This design was run with a modified .lib file in place of the original IHP SG13G2 PDK's. Gate delays, capacitances and power were changed (see the excerpt below), so these are not the results of the original IHP SG13G2. The PDK's .lef, .gds and wire RC files are unchanged.

--- config.mk ---
export PLATFORM = ihp-sg13g2
export DESIGN_NAME = dispatch_stage_buffer
export DESIGN_NICKNAME = d
export VERILOG_FILES = /design/src/rtl/dispatch_stage_buffer_pkg.sv /design/src/rtl/dispatch_stage_buffer_slot.sv /design/src/rtl/dispatch_stage_buffer.sv
export SDC_FILE = /design/constraint.sdc
export NUM_CORES = 1
export LEC_CHECK = 0
export BUFFER_PORTS_ARGS = -buffer_cell sg13g2_buf_2
export CAP_MARGIN = 20
export CORE_ASPECT_RATIO = 0.9
export CORE_MARGIN = 20
export CORE_UTILIZATION = 45
export CTS_CLUSTER_SIZE = 8
export DETAILED_ROUTE_END_ITERATION = 6
export HOLD_SLACK_MARGIN = 0.06
export LIB_FILES = /design/modified/sg13g2_stdcell_typ_1p20V_25C.lib
export PLACE_DENSITY = 0.69
export SYNTH_ARGS = -nofsm -noshare
export SYNTH_HDL_FRONTEND = slang
export SYNTH_HIERARCHICAL = 1
export SYNTH_SLANG_ARGS = --single-unit
--- constraint.sdc ---
create_clock -name clk -period 7.9 [get_ports clk]
set_input_delay 2.37 -clock clk [delete_from_list [all_inputs] [get_ports clk]]
set_output_delay 2.37 -clock clk [all_outputs]
set_load 0.005 [all_outputs]
--- src/rtl/dispatch_stage_buffer_pkg.sv ---
// Shared types for the ID/EX dispatch buffer: side-unit indices and the decoded-instruction payload.
package dispatch_stage_buffer_pkg;

  localparam int UNIT_MUL       = 0;
  localparam int UNIT_DIV       = 1;
  localparam int UNIT_FPU       = 2;
  localparam int NUM_EXEC_UNITS = 3;

  // 256-bit packed payload carried from decode/reg-read into EX
  typedef struct packed {
    logic [31:0] pc;
    logic [31:0] ir;
    logic [31:0] imm;
    logic [63:0] rs1_val;
    logic [63:0] rs2_val;
    logic [15:0] op;
    logic [15:0] flags;
  } decoded_inst_t;

endpackage

--- src/rtl/dispatch_stage_buffer_slot.sv ---
// One buffer entry: payload, side-unit pending mask and valid bit, with load, clear and per-unit retire.
module skid_slot
  import dispatch_stage_buffer_pkg::*;
#(
  parameter int DATA_WIDTH = $bits(decoded_inst_t),
  parameter int NUM_UNITS  = NUM_EXEC_UNITS
) (
  input  logic                  clk,
  input  logic                  reset,
  input  logic                  load,
  input  logic                  clear,
  input  logic [NUM_UNITS-1:0]  unit_clear,
  input  logic [DATA_WIDTH-1:0] data_in,
  input  logic [NUM_UNITS-1:0]  unit_sel_in,
  output logic                  valid,
  output logic [DATA_WIDTH-1:0] data,
  output logic [NUM_UNITS-1:0]  unit_valid
);

  // load wins over clear so a retire and a refill in one cycle keep the new entry
  always_ff @(posedge clk or posedge reset) begin
    if (reset) begin
      valid      <= 1'b0;
      data       <= '0;
      unit_valid <= '0;
    end else if (load) begin
      valid      <= 1'b1;
      data       <= data_in;
      unit_valid <= unit_sel_in;
    end else if (clear) begin
      valid      <= 1'b0;
      data       <= '0;
      unit_valid <= '0;
    end else begin
      unit_valid <= unit_valid & ~unit_clear;
    end
  end

endmodule

--- src/rtl/dispatch_stage_buffer.sv ---
// ID/EX stage register: output slot plus skid slot, fanning each entry out to the side execution units.
module dispatch_stage_buffer
  import dispatch_stage_buffer_pkg::*;
#(
  parameter int DATA_WIDTH = $bits(decoded_inst_t),
  parameter int NUM_UNITS  = NUM_EXEC_UNITS
) (
  input  logic                  clk,
  input  logic                  reset,
  input  logic                  flush,
  input  logic                  valid_in,
  output logic                  ready_out,
  input  logic [DATA_WIDTH-1:0] data_in,
  input  logic [NUM_UNITS-1:0]  unit_sel_in,
  output logic                  valid_out,
  input  logic                  ready_in,
  output logic [DATA_WIDTH-1:0] data_out,
  output logic [NUM_UNITS-1:0]  unit_valid_out,
  input  logic [NUM_UNITS-1:0]  unit_ready_in,
  output logic [1:0]            occupancy
);

  logic                  skid_valid;
  logic [DATA_WIDTH-1:0] skid_data;
  logic [NUM_UNITS-1:0]  skid_units;
  logic [NUM_UNITS-1:0]  unit_done;
  logic                  in_fire, out_fire;
  logic                  out_load, out_clear, skid_load, skid_clear;
  logic [DATA_WIDTH-1:0] out_data_nxt;
  logic [NUM_UNITS-1:0]  out_sel_nxt;

  // ready_out comes straight off the skid valid flop, so ready_in never reaches it
  assign ready_out = ~skid_valid;
  assign in_fire   = valid_in & ready_out & ~flush;
  assign unit_done = ~unit_valid_out | unit_ready_in;
  assign out_fire  = valid_out & ready_in & (&unit_done);

  assign out_load     = ~flush & ((out_fire & (skid_valid | in_fire)) | (~valid_out & in_fire));
  assign out_clear    = flush | out_fire;
  assign out_data_nxt = skid_valid ? skid_data  : data_in;
  assign out_sel_nxt  = skid_valid ? skid_units : unit_sel_in;

  // skid only catches an entry when the output slot is stuck this cycle
  assign skid_load  = in_fire & valid_out & ~out_fire;
  assign skid_clear = flush | out_fire;

  skid_slot #(.DATA_WIDTH(DATA_WIDTH), .NUM_UNITS(NUM_UNITS)) u_out_slot (
    .clk         (clk),
    .reset       (reset),
    .load        (out_load),
    .clear       (out_clear),
    .unit_clear  (unit_ready_in),
    .data_in     (out_data_nxt),
    .unit_sel_in (out_sel_nxt),
    .valid       (valid_out),
    .data        (data_out),
    .unit_valid  (unit_valid_out)
  );

  skid_slot #(.DATA_WIDTH(DATA_WIDTH), .NUM_UNITS(NUM_UNITS)) u_skid_slot (
    .clk         (clk),
    .reset       (reset),
    .load        (skid_load),
    .clear       (skid_clear),
    .unit_clear  ('0),
    .data_in     (data_in),
    .unit_sel_in (unit_sel_in),
    .valid       (skid_valid),
    .data        (skid_data),
    .unit_valid  (skid_units)
  );

  always_ff @(posedge clk or posedge reset) begin
    if (reset) begin
      occupancy <= 2'd0;
    end else if (flush) begin
      occupancy <= 2'd0;
    end else begin
      case ({in_fire, out_fire})
        2'b10:   occupancy <= occupancy + 2'd1;
        2'b01:   occupancy <= occupancy - 2'd1;
        default: occupancy <= occupancy;
      endcase
    end
  end

endmodule

--- ihp-sg13g2_excerpts/config.mk ---
# Excerpt of ihp-sg13g2/config.mk
# A value set with ?= is a default, which the design's own settings replace.
export DONT_USE_CELLS += \
sg13g2_lgcp_1 \
sg13g2_sighold \
sg13g2_slgcp_1 \
sg13g2_dfrbp_2
export IO_PLACER_V ?= Metal2
export IO_PLACER_H ?= Metal3
export MIN_ROUTING_LAYER    ?= Metal2
export MAX_ROUTING_LAYER    ?= Metal5
--- ihp-sg13g2_excerpts/tech.lef ---
# Excerpt of ihp-sg13g2/lef/sg13g2_tech.lef
LAYER Metal2
  TYPE ROUTING ;
  DIRECTION VERTICAL ;
  PITCH 0.48 ;
  WIDTH 0.20 ;
END Metal2
LAYER Metal3
  TYPE ROUTING ;
  DIRECTION HORIZONTAL ;
  PITCH 0.42 ;
  WIDTH 0.20 ;
END Metal3
LAYER Metal4
  TYPE ROUTING ;
  DIRECTION VERTICAL ;
  PITCH 0.48 ;
  WIDTH 0.20 ;
END Metal4
LAYER Metal5
  TYPE ROUTING ;
  DIRECTION HORIZONTAL ;
  PITCH 0.42 ;
  WIDTH 0.20 ;
END Metal5
# Excerpt of ihp-sg13g2/lef/sg13g2_stdcell.lef
SITE CoreSite
  CLASS CORE ;
  SIZE 0.48 BY 3.78 ;
END CoreSite
--- ihp-sg13g2_excerpts/setRC.tcl ---
# Excerpt of ihp-sg13g2/setRC.tcl
# kohm/um and pF/um, for estimates until the routed wires are extracted.
set_layer_rc -layer Metal2 -resistance 2.53519E-03 -capacitance 1.69121E-04
set_layer_rc -layer Metal3 -resistance 1.54329E-03 -capacitance 1.82832E-04
set_layer_rc -layer Metal4 -resistance 6.31424E-04 -capacitance 1.66454E-04
set_layer_rc -layer Metal5 -resistance 6.84051E-04 -capacitance 8.57431E-05
set_wire_rc -signal -resistance 2.07259E-03 -capacitance 1.73072E-04
set_wire_rc -clock -resistance 2.48603E-03 -capacitance 1.44812E-04
--- ihp-sg13g2_excerpts/modified/cells.lib ---
/* modified .lib (not the original values) */
/* Excerpt of the modified library that the flow read. Cells: for some kinds of gate, the type with
   the most instances after synthesis (run 1). It also covers part of the worst setup path after
   layout (run 1). Delay tables are given for some arcs of that path, cut to the rows and columns
   near its slews and loads. Further tables are examples, with their first few index points only.
   Everything else is left out. */
/* /design/modified/sg13g2_stdcell_typ_1p20V_25C.lib (modified) */
library (sg13g2_stdcell_typ_1p20V_25C) {
  delay_model : table_lookup;
  capacitive_load_unit (1,pf);
  leakage_power_unit : "1pW";
  time_unit : "1ns";
  voltage_unit : "1V";
  nom_voltage : 1.2;
  power_lut_template (POWER_7x7ds1) {
    variable_1 : input_transition_time;
    variable_2 : total_output_net_capacitance;
  }
  lu_table_template (TIMING_DELAY_7x7ds1) {
    variable_1 : input_net_transition;
    variable_2 : total_output_net_capacitance;
  }
  power_lut_template (passive_POWER_7x1ds1) {
    variable_1 : input_transition_time;
  }
  cell (sg13g2_a21o_1) {
    area : 12.7008;
    cell_leakage_power : 153.547;
    pin (X) {
      direction : "output";
      function : "((A1*A2)+B1)";
      timing () {
        related_pin : "A1";
        timing_sense : positive_unate;
        timing_type : combinational;
        cell_rise (TIMING_DELAY_7x7ds1) {
          index_1 ("0.0186, 0.0966, 0.174");
          index_2 ("0.001, 0.0234, 0.039");
          values ( \
            "0.111461, 0.209015, 0.269753", \
            "0.160967, 0.258693, 0.319402", \
            "0.196052, 0.295328, 0.356084" \
          );
        }
      }
    }
    pin (A1) {
      direction : "input";
      capacitance : 0.002473;
    }
    pin (A2) {
      direction : "input";
      capacitance : 0.00255468;
    }
    pin (B1) {
      direction : "input";
      capacitance : 0.00239478;
    }
  }
  cell (sg13g2_buf_1) {
    area : 7.2576;
    cell_leakage_power : 82.7377;
    pin (X) {
      direction : "output";
      function : "A";
      timing () {
        related_pin : "A";
        timing_sense : positive_unate;
        timing_type : combinational;
        cell_rise (TIMING_DELAY_7x7ds1) {
          index_1 ("0.0186, 0.0966, 0.174, 0.3294, 0.6408");
          index_2 ("0.001, 0.0234, 0.039");
          values ( \
            "0.056162, 0.130306, 0.179547", \
            "0.093761, 0.168628, 0.217949", \
            "0.11728, 0.19298, 0.242208", \
            "0.150186, 0.229056, 0.27819", \
            "0.194423, 0.281379, 0.330092" \
          );
        }
      }
    }
    pin (A) {
      direction : "input";
      capacitance : 0.00230866;
    }
  }
  cell (sg13g2_buf_2) {
    area : 9.072;
    pin (X) {
      direction : "output";
      function : "A";
      timing () {
        related_pin : "A";
        timing_sense : positive_unate;
        timing_type : combinational;
        cell_fall (TIMING_DELAY_7x7ds1) {
          index_1 ("0.0186, 0.0966, 0.174");
          index_2 ("0.001, 0.0468");
          values ( \
            "0.0689839, 0.138502", \
            "0.109981, 0.180968", \
            "0.136936, 0.210075" \
          );
        }
      }
    }
    pin (A) {
      direction : "input";
      capacitance : 0.00267165;
    }
  }
  cell (sg13g2_dfrbpq_1) {
    area : 48.9888;
    cell_leakage_power : 382.887;
    pin (Q) {
      direction : "output";
      function : "IQ";
      timing () {
        related_pin : "CLK";
        timing_sense : non_unate;
        timing_type : rising_edge;
        cell_rise (TIMING_DELAY_7x7ds1) {
          index_1 ("0.0186, 0.0966");
          index_2 ("0.001, 0.0234");
          values ( \
            "0.215711, 0.305747", \
            "0.267559, 0.358389" \
          );
        }
      }
    }
    pin (CLK) {
      direction : "input";
      capacitance : 0.00221574;
      internal_power () {
        rise_power (passive_POWER_7x1ds1) {
          index_1 ("0.0186, 0.0966, 0.174");
          values ( \
            "0.00961072, 0.00927463, 0.0092976" \
          );
        }
      }
    }
    pin (D) {
      direction : "input";
      capacitance : 0.0011357;
    }
    pin (RESET_B) {
      direction : "input";
      capacitance : 0.00406933;
    }
    ff (IQ,IQN) {
      clear : "RESET_B'";
      clocked_on : "CLK";
      next_state : "D";
    }
  }
  cell (sg13g2_inv_1) {
    area : 5.4432;
    cell_leakage_power : 40.322;
    pin (Y) {
      direction : "output";
      function : "!(A)";
      timing () {
        related_pin : "A";
        timing_sense : negative_unate;
        timing_type : combinational;
        cell_rise (TIMING_DELAY_7x7ds1) {
          index_1 ("0.0186, 0.0966");
          index_2 ("0.001, 0.0234");
          values ( \
            "0.0215929, 0.0891417", \
            "0.0418251, 0.133748" \
          );
        }
      }
    }
    pin (A) {
      direction : "input";
      capacitance : 0.00249468;
    }
  }
  cell (sg13g2_mux2_1) {
    area : 18.144;
    cell_leakage_power : 253.729;
    pin (X) {
      direction : "output";
      function : "(!S*A0)+(S*A1)";
      timing () {
        related_pin : "A0";
        timing_sense : positive_unate;
        timing_type : combinational;
        cell_rise (TIMING_DELAY_7x7ds1) {
          index_1 ("0.0186, 0.0966, 0.174");
          index_2 ("0.001, 0.0234, 0.039");
          values ( \
            "0.0972031, 0.184091, 0.238706", \
            "0.140898, 0.228195, 0.282929", \
            "0.170631, 0.259027, 0.313937" \
          );
        }
      }
      internal_power () {
        related_pin : "S";
        rise_power (POWER_7x7ds1) {
          index_1 ("0.0186, 0.0966");
          index_2 ("0.001, 0.0234");
          values ( \
            "0.0058999, 0.00614729", \
            "0.00584053, 0.00607537" \
          );
        }
      }
    }
    pin (A0) {
      direction : "input";
      capacitance : 0.00189077;
    }
    pin (A1) {
      direction : "input";
      capacitance : 0.00196153;
    }
    pin (S) {
      direction : "input";
      capacitance : 0.00343421;
    }
  }
  cell (sg13g2_nand2_1) {
    area : 7.2576;
    cell_leakage_power : 64.184;
    pin (Y) {
      direction : "output";
      function : "!(A*B)";
    }
    pin (A) {
      direction : "input";
      capacitance : 0.00256848;
    }
    pin (B) {
      direction : "input";
      capacitance : 0.00265053;
    }
  }
  cell (sg13g2_nand2b_1) {
    area : 9.072;
    pin (Y) {
      direction : "output";
      function : "!(!A_N*B)";
      timing () {
        related_pin : "A_N";
        timing_sense : positive_unate;
        timing_type : combinational;
        cell_rise (TIMING_DELAY_7x7ds1) {
          index_1 ("0.0966, 0.174, 0.3294");
          index_2 ("0.001, 0.0234");
          values ( \
            "0.0700617, 0.124218", \
            "0.0873095, 0.141961", \
            "0.111613, 0.168101" \
          );
        }
      }
    }
    pin (A_N) {
      direction : "input";
      capacitance : 0.00199554;
    }
    pin (B) {
      direction : "input";
      capacitance : 0.00269258;
    }
  }
  cell (sg13g2_nor2_1) {
    area : 7.2576;
    pin (Y) {
      direction : "output";
      function : "!(A+B)";
      timing () {
        related_pin : "A";
        timing_sense : negative_unate;
        timing_type : combinational;
        cell_rise (TIMING_DELAY_7x7ds1) {
          index_1 ("0.0186, 0.0966");
          index_2 ("0.039, 0.0648");
          values ( \
            "0.315235, 0.493055", \
            "0.352945, 0.531485" \
          );
        }
      }
    }
    pin (A) {
      direction : "input";
      capacitance : 0.00246295;
    }
    pin (B) {
      direction : "input";
      capacitance : 0.00236444;
    }
  }
  cell (sg13g2_nor2b_1) {
    area : 9.072;
    cell_leakage_power : 173.243;
    pin (Y) {
      direction : "output";
      function : "!(A+!B_N)";
      timing () {
        related_pin : "A";
        timing_sense : negative_unate;
        timing_type : combinational;
        cell_rise (TIMING_DELAY_7x7ds1) {
          index_1 ("0.0186, 0.0966");
          index_2 ("0.001, 0.0234, 0.039");
          values ( \
            "0.0423864, 0.201706, 0.309907", \
            "0.0699049, 0.244032, 0.352372" \
          );
        }
      }
    }
    pin (A) {
      direction : "input";
      capacitance : 0.00236802;
    }
    pin (B_N) {
      direction : "input";
      capacitance : 0.0018354;
    }
  }
  cell (sg13g2_o21ai_1) {
    area : 9.072;
    cell_leakage_power : 88.648;
    pin (Y) {
      direction : "output";
      function : "!((A1+A2)*B1)";
      timing () {
        related_pin : "A2";
        timing_sense : negative_unate;
        timing_type : combinational;
        cell_fall (TIMING_DELAY_7x7ds1) {
          index_1 ("0.0186, 0.0966");
          index_2 ("0.001, 0.0234, 0.039");
          values ( \
            "0.0464004, 0.157734, 0.233475", \
            "0.0738274, 0.199114, 0.275833" \
          );
        }
      }
      internal_power () {
        related_pin : "B1";
        rise_power (POWER_7x7ds1) {
          index_1 ("0.0186, 0.0966, 0.174");
          index_2 ("0.001, 0.0234");
          values ( \
            "0.00126008, 0.0016422", \
            "0.00114597, 0.00146658", \
            "0.00125629, 0.00135895" \
          );
        }
      }
    }
    pin (A1) {
      direction : "input";
      capacitance : 0.00266352;
    }
    pin (A2) {
      direction : "input";
      capacitance : 0.00263907;
    }
    pin (B1) {
      direction : "input";
      capacitance : 0.00253561;
    }
  }
  cell (sg13g2_or2_1) {
    area : 9.072;
    cell_leakage_power : 125.236;
    pin (X) {
      direction : "output";
      function : "(A+B)";
    }
    pin (A) {
      direction : "input";
      capacitance : 0.00234531;
    }
    pin (B) {
      direction : "input";
      capacitance : 0.00218226;
    }
  }
  cell (sg13g2_or2_2) {
    area : 10.8864;
    pin (X) {
      direction : "output";
      function : "(A+B)";
      timing () {
        related_pin : "B";
        timing_sense : positive_unate;
        timing_type : combinational;
        cell_fall (TIMING_DELAY_7x7ds1) {
          index_1 ("0.0186, 0.0966");
          index_2 ("0.001, 0.0468, 0.078");
          values ( \
            "0.111942, 0.188927, 0.225707", \
            "0.145588, 0.222813, 0.259896" \
          );
        }
      }
    }
    pin (A) {
      direction : "input";
      capacitance : 0.00233329;
    }
    pin (B) {
      direction : "input";
      capacitance : 0.00216945;
    }
  }
  cell (sg13g2_tielo) {
    area : 7.2576;
    cell_leakage_power : 65.3682;
    pin (L_LO) {
      direction : "output";
      function : "0";
    }
  }
  cell (sg13g2_xnor2_1) {
    area : 14.5152;
    cell_leakage_power : 208.401;
    pin (Y) {
      direction : "output";
      function : "!(A^B)";
      timing () {
        related_pin : "A";
        timing_sense : non_unate;
        timing_type : combinational;
        cell_rise (TIMING_DELAY_7x7ds1) {
          index_1 ("0.0186, 0.0966");
          index_2 ("0.001, 0.0234, 0.039");
          values ( \
            "0.0750666, 0.257253, 0.381359", \
            "0.113074, 0.301645, 0.426253" \
          );
        }
      }
    }
    pin (A) {
      direction : "input";
      capacitance : 0.00573423;
    }
    pin (B) {
      direction : "input";
      capacitance : 0.00519008;
    }
  }
}
The following results are with the modified .lib, not the original.
* After elaboration in Yosys (flattened, before gate mapping)
Index checks and enable logic that the tools add are counted. Widths: inputs -> output; s select.
Word-level totals: bits in read-only memories 0, bits in writable memories 0, memories 0, logic and storage cells 49, register bits after elaboration 522, bits in latches 0
Cells by class: multiplexer cells 14, shifts and indexed selects 0, equality and inequality tests 2, bitwise operators 20, order comparisons 0, add/sub/neg operators 2, multipliers 0, reductions and logical operators 4, div/mod/pow operators 0
Operators by type and width (number):
- $mux 256 | 4
- $mux 3 | 5
- $and 1x1->1 | 9
- $not 3->3 | 2
- $not 1->1 | 4
- $pmux 2 s2 | 1
- $reduce_bool 2->1 | 2
- $and 3x3->3 | 1
- $mux 1 | 3
- $or 1x1->1 | 3
- $or 3x3->3 | 1
- $reduce_and 3->1 | 1
- $reduce_bool 3->1 | 1
- $add 2x1->2 const B | 1
- $eq 2x1->1 const B | 1
- $eq 2x2->1 const B | 1
- $mux 2 | 1
- $sub 2x1->2 const B | 1

* Depth between registers and ports, before layout
Gate-level depths: netlist (run 1).
word-level depth 8, mapped depth 11, mapped depth without buffers 6

* Cells and area by module
Netlist (run 1), hierarchy kept.
Modules (own cells, without submodules):
- skid_slot | instances 2, sequential area each 12737.1 µm², area each 19760.6 µm², cells each 1115
- dispatch_stage_buffer | instances 1, sequential area each 98.0 µm², area each 5299.9 µm², cells each 315

* Least setup slack after synthesis (run 1)
No wires, ideal clock.
path kind input to register, start input unit_ready_in[0], end register u_out_slot.unit_valid[1], slack 4.267 ns, arrival 3.464 ns, library setup time 0.169 ns, data required time 7.731 ns, cell stages on the path 10, path through nor2b_1 -> nor4_2 -> a21oi_1 -> nor3_1 -> buf_8 -> or2_1 -> buf_4 -> buf_16 -> buf_8 -> o21ai_1
On the way: longest elaborated chain between the ends 7, elaborated cells between the ends (all ways) 9
RTL lines:
- start, declared | line dispatch_stage_buffer.sv:19 | input logic [NUM_UNITS-1:0] unit_ready_in,
- $or 3x3->3 | line dispatch_stage_buffer.sv:35 | assign unit_done = ~unit_valid_out | unit_ready_in;
- $reduce_and 3->1 | line dispatch_stage_buffer.sv:36 | assign out_fire = valid_out & ready_in & (&unit_done);
- $and 1x1->1 | line dispatch_stage_buffer.sv:36
- $and 1x1->1 | line dispatch_stage_buffer.sv:38 | assign out_load = ~flush & ((out_fire & (skid_valid | in_fire)) | (~valid_out & in_fire));
- $or 1x1->1 | line dispatch_stage_buffer.sv:38
- $and 1x1->1 | line dispatch_stage_buffer.sv:38
- via out_load | line dispatch_stage_buffer.sv:28 | logic out_load, out_clear, skid_load, skid_clear;
- $mux 3 | line dispatch_stage_buffer_slot.sv:26 | end else if (load) begin
- end signal, assigned | line dispatch_stage_buffer_slot.sv:29 | unit_valid <= unit_sel_in;
- end signal, assigned | line dispatch_stage_buffer_slot.sv:35 | unit_valid <= unit_valid & ~unit_clear;
- end, declared | line dispatch_stage_buffer_slot.sv:17 | output logic [NUM_UNITS-1:0] unit_valid
The timed path passes the listed nets, and every way through them passes these cells. A chain may end at the register's enable or synchronous reset.

* Worst setup path in the final report (run 1)
start input unit_ready_in[0], end register u_skid_slot.data[248]
On the way: elaborated cells between the ends (all ways) 8
RTL lines:
- $or 3x3->3 | line dispatch_stage_buffer.sv:35
- $reduce_and 3->1 | line dispatch_stage_buffer.sv:36
- $and 1x1->1 | line dispatch_stage_buffer.sv:36
- $or 1x1->1
- via out_clear | line dispatch_stage_buffer.sv:28
- $reduce_bool 2->1 (no source line)
- end signal, assigned | line dispatch_stage_buffer_slot.sv:28 | data <= data_in;
- end, declared | line dispatch_stage_buffer_slot.sv:16 | output logic [DATA_WIDTH-1:0] data,
The timed path passes the listed nets, and every way through them passes these cells.

* Use of the excerpt's cells after synthesis (run 1)
Instances and area:
- dfrbpq_1 | number 522, area 25572.2 µm²
- nand2_1 | number 520, area 3774.0 µm²
- o21ai_1 | number 518, area 4699.3 µm²
- nand2b_1 | number 264, area 2395.0 µm²
- mux2_1 | number 261, area 4735.6 µm²
- inv_1 | number 261, area 1420.7 µm²
- buf_1 | number 79, area 573.4 µm²
- buf_2 | number 58, area 526.2 µm²
- nor2b_1 | number 4, area 36.3 µm²
- nor2_1 | number 4, area 29.0 µm²
- or2_1 | number 3, area 27.2 µm²
- a21o_1 | number 2, area 25.4 µm²
- xnor2_1 | number 1, area 14.5 µm²
- or2_2 | number 1, area 10.9 µm²
- tielo | number 1, area 7.3 µm²
- other types (9) | number 46, area 974.3 µm²
- total | number 2545, area 44821.1 µm²

* Cell delays on the worst setup path of the routed design (run 1)
Loads are pin plus wire capacitance. Wire resistance can move a delay away from a plain table lookup.
Launch: path kind input to register, arrival at the input port 2.3700 ns
Arcs:
- buf_2 | arc A -> X, edge in and out fall -> fall, input wire delay 0.0000 ns, input slew 0.0001 ns, load capacitance 0.0059 pF, cell delay 0.0667 ns
- nor2b_1 | arc A -> Y, edge in and out fall -> rise, input wire delay 0.0000 ns, input slew 0.0246 ns, load capacitance 0.0079 pF, cell delay 0.0940 ns
- nor4_2 | arc A -> Y, edge in and out rise -> fall, input wire delay 0.0001 ns, input slew 0.0978 ns, load capacitance 0.0188 pF, cell delay 0.1070 ns
- or2_2 | arc B -> X, edge in and out fall -> fall, input wire delay 0.0002 ns, input slew 0.0729 ns, load capacitance 0.0155 pF, cell delay 0.1596 ns
- nor2_1 | arc A -> Y, edge in and out fall -> rise, input wire delay 0.0002 ns, input slew 0.0492 ns, load capacitance 0.0429 pF, cell delay 0.3562 ns
- buf_1 | arc A -> X, edge in and out rise -> rise, input wire delay 0.0006 ns, input slew 0.4326 ns, load capacitance 0.0298 pF, cell delay 0.2661 ns
- buf_1 | arc A -> X, edge in and out rise -> rise, input wire delay 0.0006 ns, input slew 0.1462 ns, load capacitance 0.0311 pF, cell delay 0.2084 ns
- buf_1 | arc A -> X, edge in and out rise -> rise, input wire delay 0.0005 ns, input slew 0.1504 ns, load capacitance 0.0284 pF, cell delay 0.2011 ns
- buf_1 | arc A -> X, edge in and out rise -> rise, input wire delay 0.0006 ns, input slew 0.1382 ns, load capacitance 0.0260 pF, cell delay 0.1899 ns
- buf_1 | arc A -> X, edge in and out rise -> rise, input wire delay 0.0004 ns, input slew 0.1273 ns, load capacitance 0.0323 pF, cell delay 0.2062 ns
- buf_1 | arc A -> X, edge in and out rise -> rise, input wire delay 0.0003 ns, input slew 0.1557 ns, load capacitance 0.0240 pF, cell delay 0.1889 ns
- buf_1 | arc A -> X, edge in and out rise -> rise, input wire delay 0.0001 ns, input slew 0.1180 ns, load capacitance 0.0303 pF, cell delay 0.1970 ns
- buf_1 | arc A -> X, edge in and out rise -> rise, input wire delay 0.0004 ns, input slew 0.1464 ns, load capacitance 0.0222 pF, cell delay 0.1799 ns
- nand2b_1 | arc A_N -> Y, edge in and out rise -> rise, input wire delay 0.0004 ns, input slew 0.1112 ns, load capacitance 0.0075 pF, cell delay 0.0890 ns
- o21ai_1 | arc A2 -> Y, edge in and out rise -> fall, input wire delay 0.0001 ns, input slew 0.0397 ns, load capacitance 0.0036 pF, cell delay 0.0674 ns
End of the path: arrival 4.9520 ns, data required time 8.1069 ns, slack 3.1549 ns

The following results are with the modified .lib, not the original.
==> results of run 1 <==
-- through the flow --
step / std cells / hold WS (ps) / worst slack (ps)
final: 3335 / 373 / 3150
after global routing: 3335 / 384 / 2930
after CTS: 3335 / 375 / 3210
after detailed placement: 3237 / 363 / 2790
after global placement: 3237 / 358 / 2930
after floorplan: 2547 / 345 / 1310
-- cell families after synthesis --
kind of cell           after synthesis  synth area share
AO/OA/AOI/OAI                      521             0.106
XOR/XNOR                             2          0.000648
buffers and inverters              438            0.0762
flip-flops                         522             0.571
multiplexers                       261             0.106
other                                1          0.000162
AND/OR/NAND/NOR                    800             0.141
-- layer usage --
layer	part of all wire	track usage	vias up
Metal1	-	-	10200
Metal2	0.58	0.292	9934
Metal3	0.37	0.141	571
Metal4	0.052	0.00824	2
Metal5	0.000047	0	-
-- state kept, by name (all words and copies together) (netlist names) --
| name | count |
|---|---|
| occupancy | 2 |
| u_out_slot/data | 256 |
| u_out_slot/unit_valid | 3 |
| u_out_slot/valid | 1 |
| u_skid_slot/data | 256 |
| u_skid_slot/unit_valid | 3 |
| u_skid_slot/valid | 1 |
-- power by group through the flow --
stage | logic [mW] | clock network, mW | registers (mW)
global placement | 0.771 | 0 | 3.61
CTS | 0.792 | 2.41 | 3.59
global route | 0.878 | 2.51 | 3.61
detailed placement | 0.785 | 0 | 3.62
finish | 0.790 | 2.39 | 3.59
floorplan | 0.447 | 0 | 3.61
-- critical path, cell delays in order --
cell and delay (ps):
buf_2 70, nor2b_1 90, nor4_2 110, or2_2 160
nor2_1 360, buf_1 270, buf_1 210, buf_1 200
buf_1 190, buf_1 210, buf_1 190, buf_1 200
buf_1 180, nand2b_1 90, o21ai_1 70
-- how the worst max path moves through the flow --
stage	end	slack, ps	depth (start not counted)
6_report	u_skid_slot/data[248]$_DFFE_PP0P_	3150	15
5_1_grt	u_skid_slot/data[248]$_DFFE_PP0P_	2930	15
4_1_cts	u_skid_slot/data[248]$_DFFE_PP0P_	3210	15
3_5_place_dp	u_skid_slot/data[248]$_DFFE_PP0P_	2790	15
3_3_place_gp	u_out_slot/data[184]$_DFFE_PP0P_	2930	16
2_1_floorplan	u_out_slot/data[0]$_DFFE_PP0P_	1310	1
-- layout make-up --
class	count	area, um^2
Clock buffer	98	4450
Timing Repair Buffer	867	7250
Tie cell	3	21.8
Multi-Input combinational cell	1584	15800
Fill cell	5143	43400
Inverter	261	1420
Sequential cell	522	25600
-- cells in the final DEF, fill, tap and decap left out --
cell type,netlist,layout
a21o_1,2,2
a21oi_1,1,1
buf_1,79,337
buf_16,2,98
buf_2,58,530
dfrbpq_1,522,522
inv_1,261,261
mux2_1,261,261
nand2_1,520,520
nand2_2,1,1
nand2b_1,264,264
nor2_1,4,4
nor2b_1,4,4
nor2b_2,1,1
nor3_1,1,1
nor4_2,1,1
o21ai_1,518,518
or2_1,3,3
or2_2,1,1
tielo,1,3
xnor2_1,1,1
xor2_1,1,1
==> summary.txt, run 1 <==
Setup path
  – Critical Path Start: unit_ready_in[0]
  – CP arrival: ~5000 ps
  – Max Fanout on Critical Path: 8
  – Worst r2r src: u_out_slot/unit_valid[0]$_DFF_PP0_
  – Worst setup SP type: input port
  – Setup crit end kind: flip-flop
  – CP Class: in2reg
  – R2r setup slk: approximately 4900 ps
  – Critical R2R Capture: u_skid_slot/data[248]$_DFFE_PP0P_
  – Required @ worst endpoint: ~8100 ps
  – R2R depth: 14

Drt
  – Total wire length: 107 mm
  – Routed vias/inst: 6.20
  – WL Metal2: roughly 62 mm
  – Post-route ant nets: 0
  – Metal3 wire len: 39.3 mm
  – Pre-Repair DR Iteration Count: 5
  – Metal4 wire len: 5.58 mm
  – Wirelength per Cell: 32.2 um
  – DRC: 0
  – Via Count: around 21,000
  – DRT iter0 DRCs: 1,327

Timing
  – Tightest Pin Transition: 433 ps
  – Post-Route Skew: 7.53 ps
  – Final Max Tran Viols: 0
  – Hold violation count in the final report: 0
  – Setup repair after global routing missed its margin: false
  – Fin crit period: between 4000 and 5000 ps
  – Final setup violating endpoints: 0
  – Setup TNS: 0 ps
  – Slew margin rel.: 0.827
  – Max frequency: 0.211 GHz
  – Period utilization: 0.601
  – Pins over their fanout limit: 1

Status
  – Status: finished with violations
  – Failing checks: fanout limit

Power and ir drop
  – P_sw: between 1 and 1.5 mW
  – Leak pwr: approximately 3200 nW
  – Pwr/cell area: 124 nW/um^2
  – Sw Ratio: 0.201
  – Max rail drop VDD: 2680 uV
  – Reg power frac: 0.530
  – Design Power: 6.77 mW
  – Clk pwr share: 0.353
  – Internal power: ~5.4 mW
  – Comb power frac: 0.117

CTS
  – Num Clock Sinks: 522
  – Root Buffer Master: buf_16
  – Post-CTS setup buffer count: 0
  – CTS H-tree lvls: 4
  – Quantity of hold-fixing buffers added after cts: 0
  – Reg clk slew, reported paths: ~30 ps
  – CTS tree: built
  – Number of buffers created by CTS: 83
  – Worst skew pair latency: 390 ps
  – Clock Path Buffers: 3
  – Post-CTS Resized: 0

Die
  – Starting Density: 0.458
  – Site row count: 78
  – # Taps: 0
  – # IOs: 530
  – Die Y: around 340 um
  – Die width: 373 um
  – Core region area: 97,900 um^2
  – Die footprint: 126,000 um^2

Yosys
  – Syn Inst Count: between 2,000 and 3,000
  – Synth cell types: 24
  – Synth top area share: 0.571
  – Syn. warnings: 5
  – Ys flop type: dfrbpq_1
  – Mean Syn Cell Area: approximately 18 um^2
  – Yosys top cell by area: dfrbpq_1
  – Post-synth top cells: 522 x dfrbpq_1, 520 x nand2_1, 518 x o21ai_1
  – Yosys reg bits: 522
  – Register area share after synthesis: 0.571
  – Post-Syn Area: around 45,000 um^2
  – Synth top area cells: dfrbpq_1 57%, mux2_1 11%, o21ai_1 10%, nand2_1 8.4%, nand2b_1 5.3%
  – Most numerous cell in the Yosys netlist: dfrbpq_1

Finish
  – N_diodes: 0
  – Synth-to-Final Area Change: 21.7%
  – Final instance area: 54,500 um^2
  – Final Net Count: 3,589
  – Fraction of layout cells with a size suffix above 1: 0.190
  – Final core occ: 0.557

Run
  – Maxcap violations: 0

Global route
  – Largest net degree at the start of global routing: 17
  – Antenna violations before repair: 0
  – Global-route wire length before repair: 156 mm
  – GRT Overall Usage: 0.107
  – Vias in the first global route: just over 20,000
  – Total gr overflow: 0

Hold path
  – Hold Crit Start: u_skid_slot/data[148]$_DFFE_PP0P_
  – Worst Hold Path EP: u_skid_slot/data[148]$_DFFE_PP0P_
  – Worst hold-check path type: reg2reg
  – Hold Path Cell Cnt: 2

Placed design
  – Detailed placer's ending HPWL: 86.8 mm
  – DP Area: between 50,000 and 60,000 um^2
  – # port buffers: 529
  – RD Place Congestion: 0.513
No activity file was read; power rests on OpenSTA's default activity.
==> run 2, diff against run 1 <==
Clock period 7.9 ns to 4.9 ns, I/O delays scaled along.
The following results are with the modified .lib, not the original.
==> summary.txt, run 2 (synthesis gave the netlist of run 1 again) <==
Hold path
  – Worst hold-check path type: reg2reg

Status
  – Status: finished with violations
  – Failing checks: fanout limit

CTS
  – CTS H-tree lvls: 4
  – CTS tree: built
  – Reg clk slew, reported paths: 30 ps
  – Worst skew pair latency: 390 ps
  – Number of buffers created by CTS: 83
  – Post-CTS Resized: 0
  – Quantity of hold-fixing buffers added after cts: 0
  – Post-CTS setup buffer count: 0
  – Num Clock Sinks: ~520
  – Clock Path Buffers: 3
  – Root Buffer Master: buf_16

Setup path
  – Worst path slowest cell: nor4_2
  – R2r setup slk: 2190 ps
  – Critical R2R Capture: u_out_slot/data[230]$_DFFE_PP0P_
  – Worst setup SP type: input port
  – Crit-path most repeated cell: buf_1
  – Critical Path Start: unit_ready_in[0]
  – Max Fanout on Critical Path: 8
  – R2R depth: 12
  – Cell depth of the worst setup path: 13
  – Critical Path Sink: u_out_slot/data[230]$_DFFE_PP0P_
  – Worst r2r src: u_out_slot/unit_valid[1]$_DFF_PP0_
  – CP Class: in2reg
  – CP bufs+invs: 7
  – CP arrival: 3700 ps
  – Largest stage delay on the critical path: 340 ps
  – Critical-path cell list: buf_2 > nor2b_1 > nor4_2 > a21oi_1 > nor3_1 > buf_1 > buf_1 > buf_1 > buf_1 > buf_1 > buf_1 > nand2b_1 > o21ai_1
  – Required @ worst endpoint: between 5000 and 6000 ps
  – Delay-heaviest family, CP: buffers and inverters
  – Setup crit end kind: flip-flop

Global route
  – Total gr overflow: 0
  – GRT Overall Usage: 0.110
  – Antenna violations before repair: 0
  – Global-route wire length before repair: 161 mm
  – Vias in the first global route: approximately 21,000
  – Largest net degree at the start of global routing: 17

Die
  – Core region area: 97,900 um^2
  – Die Y: 339 um
  – # IOs: 530
  – Die width: 373 um
  – # Taps: 0
  – Starting Density: 0.458
  – Site row count: 78
  – Die footprint: approximately 130,000 um^2

Placed design
  – DP Area: around 50,000 um^2
  – RD Place Congestion: 0.518
  – Detailed placer's ending HPWL: around 90 mm
  – # port buffers: 529

Drt
  – Wirelength per Cell: 32.8 um
  – Via Count: 20,900
  – Post-route ant nets: 0
  – DRT iter0 DRCs: 1,470
  – Total wire length: 110 mm
  – WL Metal2: ~63 mm
  – DRC: 0
  – Metal3 wire len: 40.1 mm
  – Routed vias/inst: 6.27
  – Pre-Repair DR Iteration Count: 5
  – Metal4 wire len: ~6.3 mm

Timing
  – Tightest Pin Transition: 342 ps
  – Period utilization: 0.713
  – Final Max Tran Viols: 0
  – Slew margin rel.: 0.863
  – Hold violation count in the final report: 0
  – Post-Route Skew: 7.60 ps
  – Fin crit period: 3490 ps
  – Final setup violating endpoints: 0
  – Pins over their fanout limit: 1
  – Setup repair after global routing missed its margin: false
  – Setup TNS: 0 ps
  – Max frequency: 0.286 GHz

Finish
  – Final Net Count: 3,591
  – Most common cell after layout, fill and taps aside: buf_2
  – Regs by FF count: u_out_slot/data x256, u_skid_slot/data x256
  – Fill count: ~5,200
  – Synth-to-Final Area Change: 21.7%
  – Fraction of layout cells with a size suffix above 1: 0.191
  – Most frequent cells in the layout: 532 x buf_2, 522 x dfrbpq_1, 520 x nand2_1, 518 x o21ai_1, 336 x buf_1
  – N_diodes: 0
  – Final instance area: ~55,000 um^2

Power and ir drop
  – P_sw: 2.20 mW
  – Internal power: 8.72 mW
  – Reg power frac: 0.530
  – Pwr/cell area: 200 nW/um^2
  – Comb power frac: 0.118
  – Clk pwr share: 0.353
  – Sw Ratio: 0.202
  – Leak pwr: 3230 nW
  – Max rail drop VDD: around 4400 uV

Run
  – Maxcap violations: 0
## run 2: power by group through the flow
stage	sequential [mW]	combinational (mW)	clock, mW
3_5_place_dp	5.83	1.28	0
4_1_cts	5.79	1.29	3.88
2_1_floorplan	5.78	0.721	0
5_1_grt	5.82	1.44	4.04
6_report	5.79	1.29	3.85
3_3_place_gp	5.82	1.25	0
## run 2: area by class of cell
| type | count | area [um^2] | area share |
|---|---|---|---|
| sequential | 522 | 25600 | 0.469 |
| multi-input combinational | 1584 | 15800 | 0.290 |
| timing repair buffer | 869 | 7280 | 0.133 |
| clock buffer | 98 | 4450 | 0.0815 |
| inverter | 261 | 1420 | 0.0261 |
| tie | 3 | 21.8 | 0.000399 |
## run 2: worst min-delay path, stage by stage, from the launching register on
cell	delay [ps]
dfrbpq_1	240
nand2b_1	40
o21ai_1	50
## run 2: routing by layer
metal   up-vias  part of all wire  global-route usage
Metal5        -           0.00064                   0
Metal4        9             0.058             0.00900
Metal3      671              0.37               0.147
Metal2    10100              0.58               0.298
Metal1    10200                 -                   -
## run 2: worst min path at each step
stage                                           start                                end  slack, ps  cells after the start
finish              u_skid_slot/data[125]$_DFFE_PP0P_  u_skid_slot/data[125]$_DFFE_PP0P_        370                      2
global route        u_skid_slot/data[142]$_DFFE_PP0P_  u_skid_slot/data[142]$_DFFE_PP0P_        390                      2
CTS                 u_skid_slot/data[139]$_DFFE_PP0P_  u_skid_slot/data[139]$_DFFE_PP0P_        370                      2
detailed placement  u_skid_slot/data[141]$_DFFE_PP0P_  u_skid_slot/data[141]$_DFFE_PP0P_        360                      2
global placement    u_skid_slot/data[122]$_DFFE_PP0P_  u_skid_slot/data[122]$_DFFE_PP0P_        360                      2
floorplan           u_skid_slot/data[242]$_DFFE_PP0P_  u_skid_slot/data[242]$_DFFE_PP0P_        350                      2
## run 2: stage by stage
step	power (mW)	utilization	setup slack, ps	cells	hold WS, ps
after floorplan	6.50	-	1140	2547	345
after global placement	7.07	0.512	1110	3239	357
after detailed placement	7.11	0.512	957	3239	362
after CTS	11.0	0.557	1400	3337	375
after global routing	11.3	0.557	1200	3337	389
final	10.9	0.557	1410	3337	373
==> run 3, diff against run 2 <==
Settings changed: PLACE_DENSITY 0.69 to 0.71.
Clock period 4.9 ns to 2.94 ns, I/O delays scaled along.
The following results are with the modified .lib, not the original.
==> summary.txt, run 3 (synthesis gave the netlist of run 1 again) <==
CTS
  – Number of buffers created by CTS: 83
  – Quantity of hold-fixing buffers added after cts: 0
  – CTS tree: built
  – CTS H-tree lvls: 4
  – Post-CTS setup buffer count: 0
  – Post-CTS Resized: 0
  – Clock Path Buffers: 3
  – Worst skew pair latency: 390 ps
  – Num Clock Sinks: 522
  – Reg clk slew, reported paths: ~30 ps
  – Root Buffer Master: buf_16

Setup path
  – Critical R2R Capture: u_out_slot/data[34]$_DFFE_PP0P_
  – Max Fanout on Critical Path: 8
  – R2R depth: 11
  – CP arrival: approximately 2700 ps
  – R2r setup slk: roughly 700 ps
  – CP Class: in2reg
  – Required @ worst endpoint: 3150 ps
  – Worst setup SP type: input port
  – Worst r2r src: u_out_slot/unit_valid[0]$_DFF_PP0_
  – Setup crit end kind: flip-flop
  – Critical Path Start: unit_ready_in[0]

Global route
  – Global-route wire length before repair: around 160 mm
  – Global Route Metal3 Usage: 0.148
  – Gr busiest metal: Metal2
  – Vias in the first global route: roughly 21,000
  – Metal4 usage: 0.00494
  – Metal2 GRT Util: 0.301
  – Antenna violations before repair: 0
  – Total gr overflow: 0
  – Largest net degree at the start of global routing: 17
  – GRT Overall Usage: 0.110

Run
  – Maxcap violations: 0

Power and ir drop
  – Max rail drop VDD: 5400 uV
  – Leak pwr: 3210 nW
  – Pwr/cell area: around 330 nW/um^2

Timing
  – Period utilization: 0.834
  – Pins over their fanout limit: 1
  – Slew margin rel.: 0.873
  – Post-Route Skew: approximately 13 ps
  – Final Max Tran Viols: 0
  – Final worst slack: 489 ps
  – Tightest Pin Transition: 318 ps
  – Hold violation count in the final report: 0
  – Fin crit period: 2450 ps
  – Final setup violating endpoints: 0
  – Setup TNS: 0 ps
  – Max frequency: 0.408 GHz
  – Setup repair after global routing missed its margin: false

Finish
  – Fraction of layout cells with a size suffix above 1: 0.202
  – Multi-input gate area: 15,800 um^2
  – Most frequent cells in the layout: 565 x buf_2, 522 x dfrbpq_1, 520 x nand2_1, 518 x o21ai_1, 327 x buf_1
  – Fill count: 5,088
  – Regs by FF count: u_out_slot/data x256, u_skid_slot/data x256
  – Final Non-Filler Cells: between 3,000 and 4,000
  – Most common cell after layout, fill and taps aside: buf_2
  – Synth-to-Final Area Change: 22.9%
  – N_diodes: 0
  – FF/Latch Area: 25,600 um^2
  – Final Net Count: 3,628

Hold path
  – Worst Hold Path EP: u_skid_slot/data[152]$_DFFE_PP0P_
  – Worst hold-check path type: reg2reg
  – Hold Path Cell Cnt: 2
  – Hold Crit Start: u_skid_slot/data[152]$_DFFE_PP0P_

Drt
  – Wirelength per Cell: 32.5 um
  – DRC: 0
  – Via Count: 21,100
  – Post-route ant nets: 0
  – Routed vias/inst: 6.24
  – Total wire length: 110 mm
  – Pre-Repair DR Iteration Count: 7
  – DRT iter0 DRCs: 1,391

Placed design
  – Detailed placer's ending HPWL: 88.7 mm
  – DP Cell Count: 3,276
  – Worst slack, placed: 138 ps
  – RD Place Congestion: about 0.5
  – # port buffers: between 500 and 600

Die
  – Die width: 373 um
  – Die footprint: 126,000 um^2
  – Starting Density: 0.458
  – Die Y: between 300 and 400 um
  – Site row count: 78
  – # IOs: 530
  – Core region area: between 90,000 and 100,000 um^2
  – # Taps: 0

Status
  – Failing checks: fanout limit
  – Status: finished with violations
-- run 3: layout make-up --
cell class                 instances  area share
clock buffer                      98      0.0807
tie                                3    0.000395
inverter                         261      0.0260
sequential                       522       0.464
multi-input combinational       1584       0.287
timing repair buffer             906       0.141
-- run 3: how the worst max path moves through the flow --
stage / to / slack, ps / cells after the start
6_report: u_out_slot/data[34]$_DFFE_PP0P_ / 490 / 12
5_1_grt: u_out_slot/data[135]$_DFFE_PP0P_ / 460 / 12
4_1_cts: u_out_slot/data[138]$_DFFE_PP0P_ / 590 / 12
3_5_place_dp: u_out_slot/data[17]$_DFFE_PP0P_ / 140 / 12
3_3_place_gp: u_out_slot/data[34]$_DFFE_PP0P_ / 190 / 12
2_1_floorplan: u_out_slot/data[0]$_DFFE_PP0P_ / 740 / 1
-- run 3: per-layer routing --
layer / wire, um / up-vias
Metal5: 0 / -
Metal4: 5350 / 0
Metal2: 63200 / 10100
Metal1: - / 10300
Metal3: 41100 / 669
-- run 3: per-stage QoR --
stage,total power [mW],util,area [um^2],hold slack [ps]
floorplan,10.8,-,44800,345
global placement,11.8,0.517,50600,357
detailed placement,11.9,0.517,50600,362
CTS,18.3,0.562,55100,374
global route,18.9,0.562,55100,384
finish,18.3,0.562,55100,369
-- run 3: power by group --
| group | internal, mW | switching, mW |
|---|---|---|
| Combinational | 0.954 | 1.24 |
| Sequential | 9.33 | 0.325 |
| Clock | 4.29 | 2.11 |
-- run 3: critical path, cell delays in order --
cell and delay [ps]:
buf_2 60, nor2b_1 50, nor4_2 300, buf_1 190, a21oi_1 70, nor3_1 220
buf_2 190, or2_1 140, buf_8 140, buf_8 110, buf_1 180, o21ai_1 120
